**config.mk**
```make
export PLATFORM = asap7
export DESIGN_NAME = goomba_contact_judge_flat
export DESIGN_NICKNAME = d
export VERILOG_FILES = /design/src/rtl/goomba_contact_judge_pkg.sv /design/src/rtl/goomba_contact_judge_if.sv /design/src/rtl/goomba_contact_judge_box_overlap.sv /design/src/rtl/goomba_contact_judge.sv /design/src/flat_wrapper.sv
export SDC_FILE = /design/constraint.sdc
export NUM_CORES = 1
export LEC_CHECK = 0
export BUFFER_PORTS_ARGS = -buffer_cell BUFx2_ASAP7_75t_R
export CAP_MARGIN = 20
export CORE_ASPECT_RATIO = 1.2
export CORE_MARGIN = 1.5
export CORE_UTILIZATION = 60
export CORNER = BC
export CTS_CLUSTER_SIZE = 24
export DETAILED_ROUTE_END_ITERATION = 8
export PLACE_DENSITY = 0.89
export SETUP_SLACK_MARGIN = 5.0
export SYNTH_ARGS = -nofsm -noshare
export SYNTH_HDL_FRONTEND = slang
export SYNTH_SLANG_ARGS = --single-unit
```
**constraint.sdc**
```tcl
# times in ps, capacitances in fF
create_clock -name clk -period 710 [get_ports clk]
set_input_delay 0 -clock clk [delete_from_list [all_inputs] [get_ports clk]]
set_output_delay 0 -clock clk [all_outputs]
set_load 2 [all_outputs]
```
**src/rtl/goomba_contact_judge_pkg.sv**
```systemverilog
// rtl/goomba_contact_judge_pkg.sv - shared goomba/Mario constants, state encoding and geometry helper
package goomba_contact_judge_pkg;

  // Sprite extents; the Mario pair is shared with the Mario display block.
  localparam int GOOMBA_WIDTH  = 26;
  localparam int GOOMBA_HEIGHT = 27;
  localparam int MARIO_WIDTH   = 26;
  localparam int MARIO_HEIGHT  = 31;

  localparam int POS_W  = 10;
  localparam int GEOM_W = 11;

  typedef enum logic [1:0] {
    ST_ALIVE  = 2'd0,
    ST_SQUASH = 2'd1,
    ST_DEAD   = 2'd2
  } state_t;

  // Far edge of a box, widened so edges near the screen limit never wrap.
  function automatic logic [GEOM_W-1:0] box_extent(input logic [POS_W-1:0] pos, input int size);
    return {1'b0, pos} + GEOM_W'(size);
  endfunction

endpackage

```
**src/rtl/goomba_contact_judge_if.sv**
```systemverilog
// rtl/goomba_contact_judge_if.sv - frame-rate contact bus between game blocks and the contact judge
interface goomba_contact_judge_if;

  logic       frame_tick;
  logic [9:0] mario_left;
  logic [9:0] mario_top;
  logic       mario_falling;
  logic [9:0] goomba_left;
  logic [9:0] goomba_top;
  logic       respawn;

  logic       goomba_alive;
  logic       squash_on;
  logic       stomp_pulse;
  logic       hurt_pulse;
  logic       invuln;

  modport master (
    output frame_tick, mario_left, mario_top, mario_falling,
           goomba_left, goomba_top, respawn,
    input  goomba_alive, squash_on, stomp_pulse, hurt_pulse, invuln
  );

  modport slave (
    input  frame_tick, mario_left, mario_top, mario_falling,
           goomba_left, goomba_top, respawn,
    output goomba_alive, squash_on, stomp_pulse, hurt_pulse, invuln
  );

endinterface

```
**src/rtl/goomba_contact_judge_box_overlap.sv**
```systemverilog
// rtl/goomba_contact_judge_box_overlap.sv - inclusive axis-aligned box overlap test on 11-bit extents
module goomba_contact_judge_box_overlap
  import goomba_contact_judge_pkg::*;
(
  input  logic [GEOM_W-1:0] a_left,
  input  logic [GEOM_W-1:0] a_right,
  input  logic [GEOM_W-1:0] a_top,
  input  logic [GEOM_W-1:0] a_bottom,
  input  logic [GEOM_W-1:0] b_left,
  input  logic [GEOM_W-1:0] b_right,
  input  logic [GEOM_W-1:0] b_top,
  input  logic [GEOM_W-1:0] b_bottom,
  output logic              hit
);

  logic x_hit;
  logic y_hit;

  assign x_hit = (a_left <= b_right) && (b_left <= a_right);
  assign y_hit = (a_top <= b_bottom) && (b_top <= a_bottom);
  assign hit   = x_hit && y_hit;

endmodule

```
**src/rtl/goomba_contact_judge.sv**
```systemverilog
// rtl/goomba_contact_judge.sv - per-frame stomp/hurt decision, goomba life cycle and Mario invulnerability
module goomba_contact_judge
  import goomba_contact_judge_pkg::*;
#(
  parameter int STOMP_MARGIN  = 8,
  parameter int SQUASH_FRAMES = 30,
  parameter int IFRAMES       = 60
) (
  input  logic                    clk,
  input  logic                    rst,
  goomba_contact_judge_if.slave   bus
);

  localparam int SQ_W = $clog2(SQUASH_FRAMES);
  localparam int IF_W = $clog2(IFRAMES);
  localparam logic [SQ_W-1:0] SQ_LAST = SQ_W'(SQUASH_FRAMES - 1);
  localparam logic [IF_W-1:0] IF_LAST = IF_W'(IFRAMES - 1);

  logic [GEOM_W-1:0] m_left;
  logic [GEOM_W-1:0] m_right;
  logic [GEOM_W-1:0] m_top;
  logic [GEOM_W-1:0] m_bottom;
  logic [GEOM_W-1:0] g_left;
  logic [GEOM_W-1:0] g_right;
  logic [GEOM_W-1:0] g_top;
  logic [GEOM_W-1:0] g_bottom;
  logic [GEOM_W-1:0] g_stomp_line;

  logic overlap;
  logic stomp_cond;
  logic hurt_cond;
  logic stomp_evt;
  logic hurt_evt;

  state_t          state;
  state_t          state_next;
  logic [SQ_W-1:0] squash_cnt;
  logic [IF_W-1:0] iframe_cnt;
  logic            invuln_q;
  logic            stomp_q;
  logic            hurt_q;

  assign m_left       = {1'b0, bus.mario_left};
  assign m_right      = box_extent(bus.mario_left, MARIO_WIDTH);
  assign m_top        = {1'b0, bus.mario_top};
  assign m_bottom     = box_extent(bus.mario_top, MARIO_HEIGHT);
  assign g_left       = {1'b0, bus.goomba_left};
  assign g_right      = box_extent(bus.goomba_left, GOOMBA_WIDTH);
  assign g_top        = {1'b0, bus.goomba_top};
  assign g_bottom     = box_extent(bus.goomba_top, GOOMBA_HEIGHT);
  assign g_stomp_line = box_extent(bus.goomba_top, STOMP_MARGIN);

  goomba_contact_judge_box_overlap u_box_overlap (
    .a_left   (m_left),
    .a_right  (m_right),
    .a_top    (m_top),
    .a_bottom (m_bottom),
    .b_left   (g_left),
    .b_right  (g_right),
    .b_top    (g_top),
    .b_bottom (g_bottom),
    .hit      (overlap)
  );

  // Stomp only needs Mario's feet to land within the margin while descending.
  assign stomp_cond = overlap && bus.mario_falling && (m_bottom <= g_stomp_line);
  assign hurt_cond  = overlap && !stomp_cond && !invuln_q;

  assign stomp_evt = bus.frame_tick && (state == ST_ALIVE) && stomp_cond;
  assign hurt_evt  = bus.frame_tick && (state == ST_ALIVE) && hurt_cond;

  always_ff @(posedge clk or posedge rst) begin
    if (rst) begin
      state <= ST_ALIVE;
    end else begin
      state <= state_next;
    end
  end

  always_comb begin
    state_next = state;
    case (state)
      ST_ALIVE: begin
        if (stomp_evt) begin
          state_next = ST_SQUASH;
        end
      end
      ST_SQUASH: begin
        if (bus.frame_tick && (squash_cnt == SQ_LAST)) begin
          state_next = ST_DEAD;
        end
      end
      ST_DEAD: begin
        if (bus.respawn) begin
          state_next = ST_ALIVE;
        end
      end
      default: begin
        state_next = ST_ALIVE;
      end
    endcase
  end

  always_comb begin
    bus.goomba_alive = 1'b0;
    bus.squash_on    = 1'b0;
    case (state)
      ST_ALIVE:  bus.goomba_alive = 1'b1;
      ST_SQUASH: bus.squash_on    = 1'b1;
      default: begin
        bus.goomba_alive = 1'b0;
        bus.squash_on    = 1'b0;
      end
    endcase
  end

  always_ff @(posedge clk or posedge rst) begin
    if (rst) begin
      stomp_q    <= 1'b0;
      hurt_q     <= 1'b0;
      squash_cnt <= '0;
      iframe_cnt <= '0;
      invuln_q   <= 1'b0;
    end else begin
      stomp_q <= stomp_evt;
      hurt_q  <= hurt_evt;

      if (stomp_evt) begin
        squash_cnt <= '0;
      end else if (bus.frame_tick && (state == ST_SQUASH) && (squash_cnt != SQ_LAST)) begin
        squash_cnt <= squash_cnt + 1'b1;
      end

      // A hurt can only start a window; one already running is never restarted.
      if (hurt_evt) begin
        invuln_q   <= 1'b1;
        iframe_cnt <= '0;
      end else if (bus.frame_tick && invuln_q) begin
        if (iframe_cnt == IF_LAST) begin
          invuln_q <= 1'b0;
        end else begin
          iframe_cnt <= iframe_cnt + 1'b1;
        end
      end
    end
  end

  assign bus.stomp_pulse = stomp_q;
  assign bus.hurt_pulse  = hurt_q;
  assign bus.invuln      = invuln_q;

endmodule

```
**src/flat_wrapper.sv**
```systemverilog
// flat-port wrapper written by rule: the top's interface ports become plain ports
module goomba_contact_judge_flat import goomba_contact_judge_pkg::*;
#(
  parameter int STOMP_MARGIN  = 8,
  parameter int SQUASH_FRAMES = 30,
  parameter int IFRAMES       = 60
)
  (clk, rst, bus_frame_tick, bus_mario_left, bus_mario_top, bus_mario_falling, bus_goomba_left, bus_goomba_top, bus_respawn, bus_goomba_alive, bus_squash_on, bus_stomp_pulse, bus_hurt_pulse, bus_invuln);
  goomba_contact_judge_if bus_i ();
  input  logic clk;
  input  logic rst;
  input wire logic [$bits(bus_i.frame_tick)-1:0] bus_frame_tick;
  input wire logic [$bits(bus_i.mario_left)-1:0] bus_mario_left;
  input wire logic [$bits(bus_i.mario_top)-1:0] bus_mario_top;
  input wire logic [$bits(bus_i.mario_falling)-1:0] bus_mario_falling;
  input wire logic [$bits(bus_i.goomba_left)-1:0] bus_goomba_left;
  input wire logic [$bits(bus_i.goomba_top)-1:0] bus_goomba_top;
  input wire logic [$bits(bus_i.respawn)-1:0] bus_respawn;
  output wire logic [$bits(bus_i.goomba_alive)-1:0] bus_goomba_alive;
  output wire logic [$bits(bus_i.squash_on)-1:0] bus_squash_on;
  output wire logic [$bits(bus_i.stomp_pulse)-1:0] bus_stomp_pulse;
  output wire logic [$bits(bus_i.hurt_pulse)-1:0] bus_hurt_pulse;
  output wire logic [$bits(bus_i.invuln)-1:0] bus_invuln;
  assign bus_i.frame_tick = bus_frame_tick;
  assign bus_i.mario_left = bus_mario_left;
  assign bus_i.mario_top = bus_mario_top;
  assign bus_i.mario_falling = bus_mario_falling;
  assign bus_i.goomba_left = bus_goomba_left;
  assign bus_i.goomba_top = bus_goomba_top;
  assign bus_i.respawn = bus_respawn;
  assign bus_goomba_alive = bus_i.goomba_alive;
  assign bus_squash_on = bus_i.squash_on;
  assign bus_stomp_pulse = bus_i.stomp_pulse;
  assign bus_hurt_pulse = bus_i.hurt_pulse;
  assign bus_invuln = bus_i.invuln;
  goomba_contact_judge #(.STOMP_MARGIN(STOMP_MARGIN), .SQUASH_FRAMES(SQUASH_FRAMES), .IFRAMES(IFRAMES)) u_core (.clk(clk), .rst(rst), .bus(bus_i));
endmodule
```
==> flow_metrics.tcl, run 1 <==
set metrics [dict create \
    yosys.area.top_type "DFFASRHQNx1" \
    syn_area_um2 56.2 \
    insertion_delay_ps 33 \
    maxSlewViolCount 0 \
    reg2reg_from "u_core.iframe_cnt[3]" \
    globalplace.congestion 0.567 \
    r2r_slack_ps 472 \
    syn_avg_cell_area_um2 0.113 \
    ctsHtreeMaxLevel 1 \
    powerDensity_nw_per_um2 4400 \
    io_pins 50 \
    cts_tree "built" \
    cp-end-kind "register" \
    gr-total-overflow 0 \
    hold_violations 0 \
    required_ps 729 \
    worst_pin_slew_ps 106 \
    max_freq_mhz 3330 \
    reg2reg_depth 8 \
    chipWidth_um 11.8 \
    cpMaxStageDelayCell "OR5x1" \
    multi_input_area_um2 44.3 \
    grt_pass1_wl_mm 1.83 \
    yosysMostFrequentCell "INVx1" \
    path_cells "BUFx2 > OR5x1 > NAND2x1 > MAJx2 > OA211x2 > OA211x2 > OAI21x1 > NAND3x1 > OR5x1 > AND3x2" \
    setup_viol 0 \
    wl_per_cell_um 1.83 \
    drt_iter0_markers 146 \
    rows 38 \
    yosysSeqAreaShare 0.108 \
    grt_max_degree 21 \
    ys_types 46 \
    start_util 0.622 \
    crit_path_start_kind "input pin" \
    total_power_uw 265 \
    via_per_inst 7.64 \
    n_antenna_cell 0 \
    max_stage_delay_ps 75 \
    hp-start "bus_frame_tick" \
    post-route-util 0.667 \
    synth_seq_cells 16 \
    clockBufferDepth 2 \
    cp_num_buf_inv 1 \
    cap_violations 0 \
    cts_resized 0 \
    vdd_drop_max_uv 1540 \
    ys.flop_type "DFFASRHQNx1" \
    syn_inst 499 \
    synth_top_area_frac 0.108 \
    fillers 520 \
    cts_buffers 3 \
    yosysWarnings 1 \
    p_leak_uw 0.0379 \
    cp.depth 10 \
    drive_gt1_frac 0.396 \
    drc 0 \
    port_buffers 49 \
    period_needed_ps 300 \
    holdCritPathClass "input pin to register" \
    async_flop_share 1.00 \
    drtAntennaViolNets 0 \
    postLayoutCellArea_um2 60.2 \
    grt_setup_unrepaired "false" \
    cts_sinks 16 \
    skew_ps 2.33 \
    worstPathMaxFanout 17 \
    r2r_end "u_core.iframe_cnt[5]" \
    crit_type "input pin to register" \
    grt_pass1_vias 4286 \
    critPathLaunch "bus_mario_top[1]" \
    arrival_ps 320 \
    tns_ps 0 \
    clk_pin_slew_ps 20 \
    outcome "complete, no violations" \
    die_h_um 13.6 \
    die_area_um2 161 \
    dr.pass1.iters 4 \
    core-area_um2 90.3 \
    synth.area.top_cells "DFFASRHQNx1 11%, XNOR2x2 9.1%, AO21x1 5.8%" \
    critical-path-top-delay-family "simple AND/OR/NAND/NOR gates" \
    yosys-top-cells-count "56 x INVx1, 37 x AO21x1, 32 x XNOR2x2" \
    clockRootBuffer "BUFx2" \
    relSlewSlack 0.670 \
    area_delta_synth_final_pct 7.19 \
    post-dp-hpwl_um 916 \
    fin_crit_sh 0.423 \
    route.final.wire_length_mm 1.12 \
    final_net_count 582 \
    crit_end "u_core.iframe_cnt[0]" \
    vias 4677 \
    final-seq-area_um2 6.07 \
    grt_usage 0.0829 \
    placed_cell_area_um2 59.3 \
]
[cells by family after synthesis]
logic type / Yosys count / share of synthesized area
fa+ha+maj: 8 / 0.0187
buf+inv: 94 / 0.102
compound gates: 143 / 0.301
other cells: 1 / 0.000778
flops: 16 / 0.108
simple gates: 190 / 0.335
xor+xnor: 47 / 0.134
[stage by stage]
| step | std cells | setup WS [ps] | hold WS [ps] |
|---|---|---|---|
| 2_1_floorplan | 514 | 453 | 4.54 |
| 3_3_place_gp | 601 | 386 | 18.6 |
| 3_5_place_dp | 601 | 380 | 18.9 |
| 4_1_cts | 612 | 414 | 0.833 |
| 5_1_grt | 612 | 406 | 1.73 |
| 6_report | 612 | 410 | 1.20 |
[state kept, by name (all words and copies together) (netlist names)]
register                flops
u_core.bus.hurt_pulse       1
u_core.bus.invuln           1
u_core.bus.stomp_pulse      1
u_core.iframe_cnt           6
u_core.squash_cnt           5
u_core.state                2
[layout make-up]
type                       instances  share of cell area
inverter                          56              0.0407
multi-input combinational        388               0.736
tie                               16              0.0116
timing repair buffer              56              0.0678
sequential                        16               0.101
clock buffer                       4             0.00653
tap                               76              0.0368
[worst min path at each step]
stage,end,slack [ps],cells after the start
CTS,u_core.bus.invuln,0.8,4
global route,u_core.bus.invuln,2,4
floorplan,u_core.state[1],5,1
detailed placement,u_core.state[1],19,3
global placement,u_core.state[1],19,3
finish,u_core.bus.invuln,1,4
[power breakdown]
group          leakage, uW  internal (uW)  total (uW)  switching [uW]
sequential         0.00186           54.3        70.6            16.4
combinational       0.0358           95.6         172            76.0
clock             0.000283           12.0        23.1            11.0
[worst min-delay path, delay by kind of cell]
kind,cells,cell delay [ps]
buffers and inverters,2,26
AND/OR/NAND/NOR,1,5
AO/OA/AOI/OAI,1,16
[cell usage in the layout, fill, tap and decap left out, drive strengths merged, types with 6 or more instances in the layout]
cell type	Yosys	final
AND2	29	29
AND3	30	30
AND4	20	20
AND5	6	6
AO21	37	37
AO221	7	7
AO32	9	9
BUF	38	60
DFFASRHQN	16	16
INV	56	56
MAJ	8	8
NAND2	28	28
NAND3	8	8
NOR2	18	18
OA21	24	24
OA211	21	21
OAI21	16	16
OR3	24	24
OR4	13	13
OR5	6	6
TIEHI	1	16
XNOR2	32	32
XOR2	15	15
[what timing repair did]
item | CTS | global route
setup buffers | 0 | 0
endpoints found under the hold margin | 19 | 0
hold buffers | 7 | 0
[metal layers]
layer / global-route usage / routed length [um] / up-vias
M1: - / - / 1861
M2: 0.172 / 368 / 2509
M3: 0.191 / 609 / 278
M4: 0.0101 / 93 / 29
M5: 0.0229 / 46 / 0
M6: 0 / 0 / 0
M7: 0 / 0 / -
Note: power is estimated with default switching activity, not from simulation.
==> inputs of run 2 (changes only) <==
CORE_UTILIZATION = 55   (was 60)
PLACE_DENSITY = 0.86   (was 0.89)
clock period = 270 ps   (was 710 ps; I/O delays follow)
==> run 2 against run 1 <==
Sequential power increased to 2.6 times the previous value. Total power increased to 2.7 times the previous value. Die area increased by 6.9%. Combinational power increased to 2.7 times the previous value. Worst setup slack got worse by 380 ps. Via count increased by 1.4%. Count of clock-buffer cells in the layout unchanged.
==> flow_metrics.tcl, run 2 (synthesis gave the netlist of run 1 again) <==
set metrics [dict create \
    clkPwrFrac 0.099 \
    min_to "u_core.state[1]" \
    drtAntennaViolNets 0 \
    routed-wl-m3_um 667 \
    holdCritPathClass "input pin to register" \
    clockBufferDepth 2 \
    area_delta_synth_final_pct 12.2 \
    post-dp-hpwl_mm 1.00 \
    powerDensity_nw_per_um2 11500 \
    worstPathMaxFanout 8 \
    vias 4742 \
    pre_cts_ws_ps -2.89 \
    grt_max_degree 17 \
    core-area_um2 99.1 \
    skew_ps 1.24 \
    start_util 0.567 \
    reg2reg_depth 8 \
    highest_layer "M5" \
    cp-end-kind "register" \
    period_needed_ps 236 \
    worst_pin_slew_ps 98.3 \
    p_leak_uw 0.0405 \
    via_per_inst 7.36 \
    drive_gt1_frac 0.426 \
    ctsHtreeMaxLevel 1 \
    port_buffers 49 \
    clockRootBuffer "BUFx4" \
    arrival_ps 260 \
    outcome "complete, no violations" \
    layout_setup_ws_ps 34.2 \
    wl_per_cell_um 1.83 \
    cts_buffers 3 \
    largest_reg_flops 6 \
    die_area_um2 172 \
    reg2reg_from "u_core.iframe_cnt[3]" \
    rows 40 \
    cts_setup_buffers 0 \
    netSwitchingPower_uw 275 \
    cts_tree "built" \
    netSwitchingFraction 0.381 \
    largestRegisters "u_core.iframe_cnt (6), u_core.squash_cnt (5), u_core.state (2)" \
    wl_m4_um 89 \
    grt_usage 0.0807 \
    layout.cells.non_filler 644 \
    required_ps 294 \
    tns_ps 0 \
    r2r_slack_ps 35 \
    max_freq_mhz 4240 \
    m2Wirelength_um 385 \
    io_pins 50 \
    cts_sinks 16 \
    fin_crit_sh 0.873 \
    setup_viol 0 \
    r2r_end "u_core.iframe_cnt[5]" \
    grt_pass1_vias 4566 \
    hold_violations 0 \
    layout_common_cells "56 x INVx1, 56 x BUFx2, 37 x AO21x1" \
    dr.pass1.iters 4 \
    holdPathStages 4 \
    power_frac_comb 0.643 \
    gr-total-overflow 0 \
    crit_type "input pin to register" \
    placed_cell_area_um2 62.1 \
    final_net_count 610 \
    globalplace.congestion 0.532 \
    vdd_drop_max_uv 5230 \
    p_int_uw 448 \
    drt_iter0_markers 145 \
    cap_violations 0 \
    clk_pin_slew_ps 14 \
    p_seq_frac 0.258 \
    drc 0 \
    postLayoutCellArea_um2 63.1 \
    post-route-util 0.636 \
    grt_pass1_wl_mm 1.94 \
    die_h_um 14.1 \
    grt_setup_unrepaired "false" \
    route.final.wire_length_mm 1.18 \
    chipWidth_um 12.2 \
    top_register "u_core.iframe_cnt" \
    place_inst 633 \
    relSlewSlack 0.693 \
    n_antenna_cell 0 \
    maxSlewViolCount 0 \
    fillers 535 \
    insertion_delay_ps 37 \
    hp-start "bus_frame_tick" \
    crit_path_start_kind "input pin" \
]
run 2: cell count changes in the layout (fill, tap and decap cells not counted), sizes merged:
cell,change
BUF,+28
run 2: critical path, stage by stage:
cell	delay, ps
BUFx2	12
OR5x1	54
NAND2x1	37
MAJx2	28
OA211x2	24
OA211x2	23
OAI21x1	11
NAND3x1	12
OR5x1	18
BUFx6f	17
AND3x2	21
run 2: worst max path at each step:
stage | cells after the start | from | slack, ps | endpoint
3_5_place_dp | 11 | bus_mario_top[0] | -3 | u_core.iframe_cnt[0]
4_1_cts | 8 | u_core.iframe_cnt[3] | 35 | u_core.iframe_cnt[5]
6_report | 11 | bus_mario_top[0] | 34 | u_core.iframe_cnt[0]
2_1_floorplan | 11 | bus_goomba_left[1] | 13 | u_core.iframe_cnt[0]
5_1_grt | 11 | bus_mario_top[0] | 30 | u_core.iframe_cnt[0]
3_3_place_gp | 12 | bus_mario_top[0] | 0.7 | u_core.bus.invuln
run 2: per-layer routing:
layer / GRT usage / vias up
M3: 0.195 / 238
M5: 0.0141 / 0
M2: 0.160 / 2553
M6: 0 / 0
M1: - / 1917
M4: 0.0150 / 34
M7: 0 / -
run 2: repair_timing:
action                                 4_1_cts  5_1_grt
endpoints found under the hold margin       20        0
hold buffers                                 7        0
resized for setup                            0        0
run 2: stage by stage:
| stage | power [uW] | hold WS, ps |
|---|---|---|
| final | 723 | 5.17 |
| after floorplan | 585 | 4.54 |
| after global routing | 747 | 5.60 |
| after detailed placement | 650 | 18.8 |
| after global placement | 639 | 18.3 |
| after CTS | 723 | 5.00 |
run 2: power by group through the flow:
stage	Clock [uW]	Combinational [uW]	Sequential (uW)
floorplan	0	402	182
global placement	0	452	187
detailed placement	0	461	188
CTS	72.0	465	186
global route	74.4	483	189
finish	71.7	465	187
run 2: final cells by class:
cell class	count	area [um2]	share of cell area
sequential	16	6.07	0.0962
multi-input combinational	388	44.3	0.703
timing repair buffer	84	6.71	0.106
tap	80	2.33	0.0370
tie	16	0.700	0.0111
inverter	56	2.45	0.0388
clock buffer	4	0.481	0.00763
==> inputs of run 3 (changes only) <==
CORE_ASPECT_RATIO = not set   (was 1.2)
==> run 3 against run 2 <==
Global-route usage down 0.22 points. Clock skew rose by 0.97 ps. Clock power is 44% lower. Core utilization is 0.41 points higher. Register-to-register slack lost 3 ps. Critical path type is now register to register. First-iteration DRC count increased by 32%. Count of clock-buffer cells in the layout is 1 lower. Die area down 0.15%. Via count increased by 0.53%. Routed wire length decreased by 4.7%.
==> flow_metrics.tcl, run 3 (synthesis gave the netlist of run 1 again) <==
set metrics [dict create \
    final-seq-area_um2 6.07 \
    drc 0 \
    rows 36 \
    fillers 538 \
    p_seq_frac 0.271 \
    period_needed_ps 238 \
    io_pins 50 \
    setup_viol 0 \
    post-dp-hpwl_um 949 \
    clockBufferDepth 2 \
    arrival_ps 258 \
    chipWidth_um 13.1 \
    max_freq_mhz 4200 \
    grt_pass1_vias 4366 \
    path_cells "OR4x1 > INVx1 > AND3x1 > OR4x1 > OR3x1 > OR3x1 > XNOR2x2 > AND2x4" \
    outcome "complete, no violations" \
    hold_slack_ps 2.02 \
    cts_resized 0 \
    start_util 0.576 \
    route.final.wire_length_mm 1.12 \
    via_per_inst 7.52 \
    max_stage_delay_ps 55 \
    placed_cell_area_um2 61.8 \
    tns_ps 0 \
    multi_input_area_um2 44.3 \
    grt_setup_unrepaired "false" \
    port_buffers 49 \
    skew_ps 2.21 \
    cp-end-kind "register" \
    clockRootBuffer "BUFx2" \
    cpMaxStageDelayCell "DFFASRHQNx1" \
    cap_violations 0 \
    dr.pass1.iters 4 \
    cts_sinks 16 \
    netSwitchingFraction 0.393 \
    maxSlewViolCount 0 \
    p_int_uw 419 \
    insertion_delay_ps 31 \
    grt_usage 0.0786 \
    drive_gt1_frac 0.423 \
    holdCritPathClass "input pin to register" \
    total_power_uw 690 \
    core-area_um2 97.6 \
    layout_common_cells "58 x BUFx2, 56 x INVx1, 37 x AO21x1" \
    layout.cells.non_filler 634 \
    drtAntennaViolNets 0 \
    grt_max_degree 18 \
    drt_iter0_markers 192 \
    die_h_um 13.1 \
    die_area_um2 172 \
    cts_tree "built" \
    area_delta_synth_final_pct 11.2 \
    hp-start "bus_frame_tick" \
    place_inst 625 \
    wl_per_cell_um 1.77 \
    cts_buffers 3 \
    largestRegisters "u_core.iframe_cnt (6), u_core.squash_cnt (5), u_core.state (2)" \
    critPathLaunch "u_core.iframe_cnt[1]" \
    layout_commonest_cell "BUFx2" \
    relSlewSlack 0.696 \
    crit_path_start_kind "register" \
    worst_pin_slew_ps 97.4 \
    final_net_count 609 \
    largest_reg_flops 6 \
    reg2reg_from "u_core.iframe_cnt[1]" \
    cts_setup_buffers 0 \
    power_frac_comb 0.671 \
    grt_pass1_wl_mm 1.87 \
    n_antenna_cell 0 \
    gr-total-overflow 0 \
    p_leak_uw 0.0403 \
    vdd_drop_max_uv 7650 \
    ctsHtreeMaxLevel 1 \
    fin_crit_sh 0.883 \
    clk_pin_slew_ps 19 \
    top_register "u_core.iframe_cnt" \
    clkPwrFrac 0.058 \
    vias 4767 \
    worstPathMaxFanout 4 \
    crit_type "register to register" \
    netSwitchingPower_uw 271 \
    postLayoutCellArea_um2 62.5 \
    required_ps 290 \
    hold_violations 0 \
    globalplace.congestion 0.551 \
    powerDensity_nw_per_um2 11000 \
]
## run 3: metrics by stage
step,worst slack [ps],util
global route,25.8,0.640
CTS,32.3,0.640
global placement,6.98,0.634
detailed placement,5.92,0.634
floorplan,13.1,-
finish,31.7,0.640
## run 3: timing repair
item                                   4_1_cts  5_1_grt
endpoints found under the hold margin       19        0
hold buffers                                 6        0
setup endpoints to repair                    0        0
## run 3: final cells by class
type / count / share of cell area
Timing Repair Buffer: 83 / 0.106
Tap cell: 72 / 0.0336
Tie cell: 16 / 0.0112
Sequential cell: 16 / 0.0970
Clock buffer: 3 / 0.00350
Multi-Input combinational cell: 388 / 0.709
Inverter: 56 / 0.0392
## run 3: critical path, delay by kind of cell, from the launching register on
family        cells  cell delay [ps]
xor+xnor          1               23
buf+inv           1                6
flops             1               55
simple gates      6              142
## run 3: worst paths after layout
check	to	slack, ps	depth (start not counted)
setup / recovery	u_core.iframe_cnt[5]	32	8
hold / removal	u_core.state[0]	2	4
setup reg to reg	u_core.iframe_cnt[5]	32	8
hold reg to reg	u_core.squash_cnt[1]	52	2
max in group asynchronous	u_core.iframe_cnt[4]	239	4
min in group asynchronous	u_core.iframe_cnt[3]	12	4
## run 3: power groups by stage
stage / clock [uW] / combinational [uW] / sequential, uW
6_report: 39.9 / 463 / 187
5_1_grt: 42.9 / 481 / 189
4_1_cts: 40.7 / 462 / 186
3_5_place_dp: 0 / 460 / 188
3_3_place_gp: 0 / 451 / 186
2_1_floorplan: 0 / 402 / 182
## run 3: metal layers
metal / wire, um / track usage / share of wire / vias to the layer above
M4: 112 / 0.0123 / 0.10 / 27
M3: 588 / 0.174 / 0.52 / 261
M1: - / - / - / 1914
M7: 0 / 0 / 0 / -
M2: 398 / 0.180 / 0.35 / 2565
M6: 0 / 0 / 0 / 0
M5: 25 / 0.0102 / 0.022 / 0
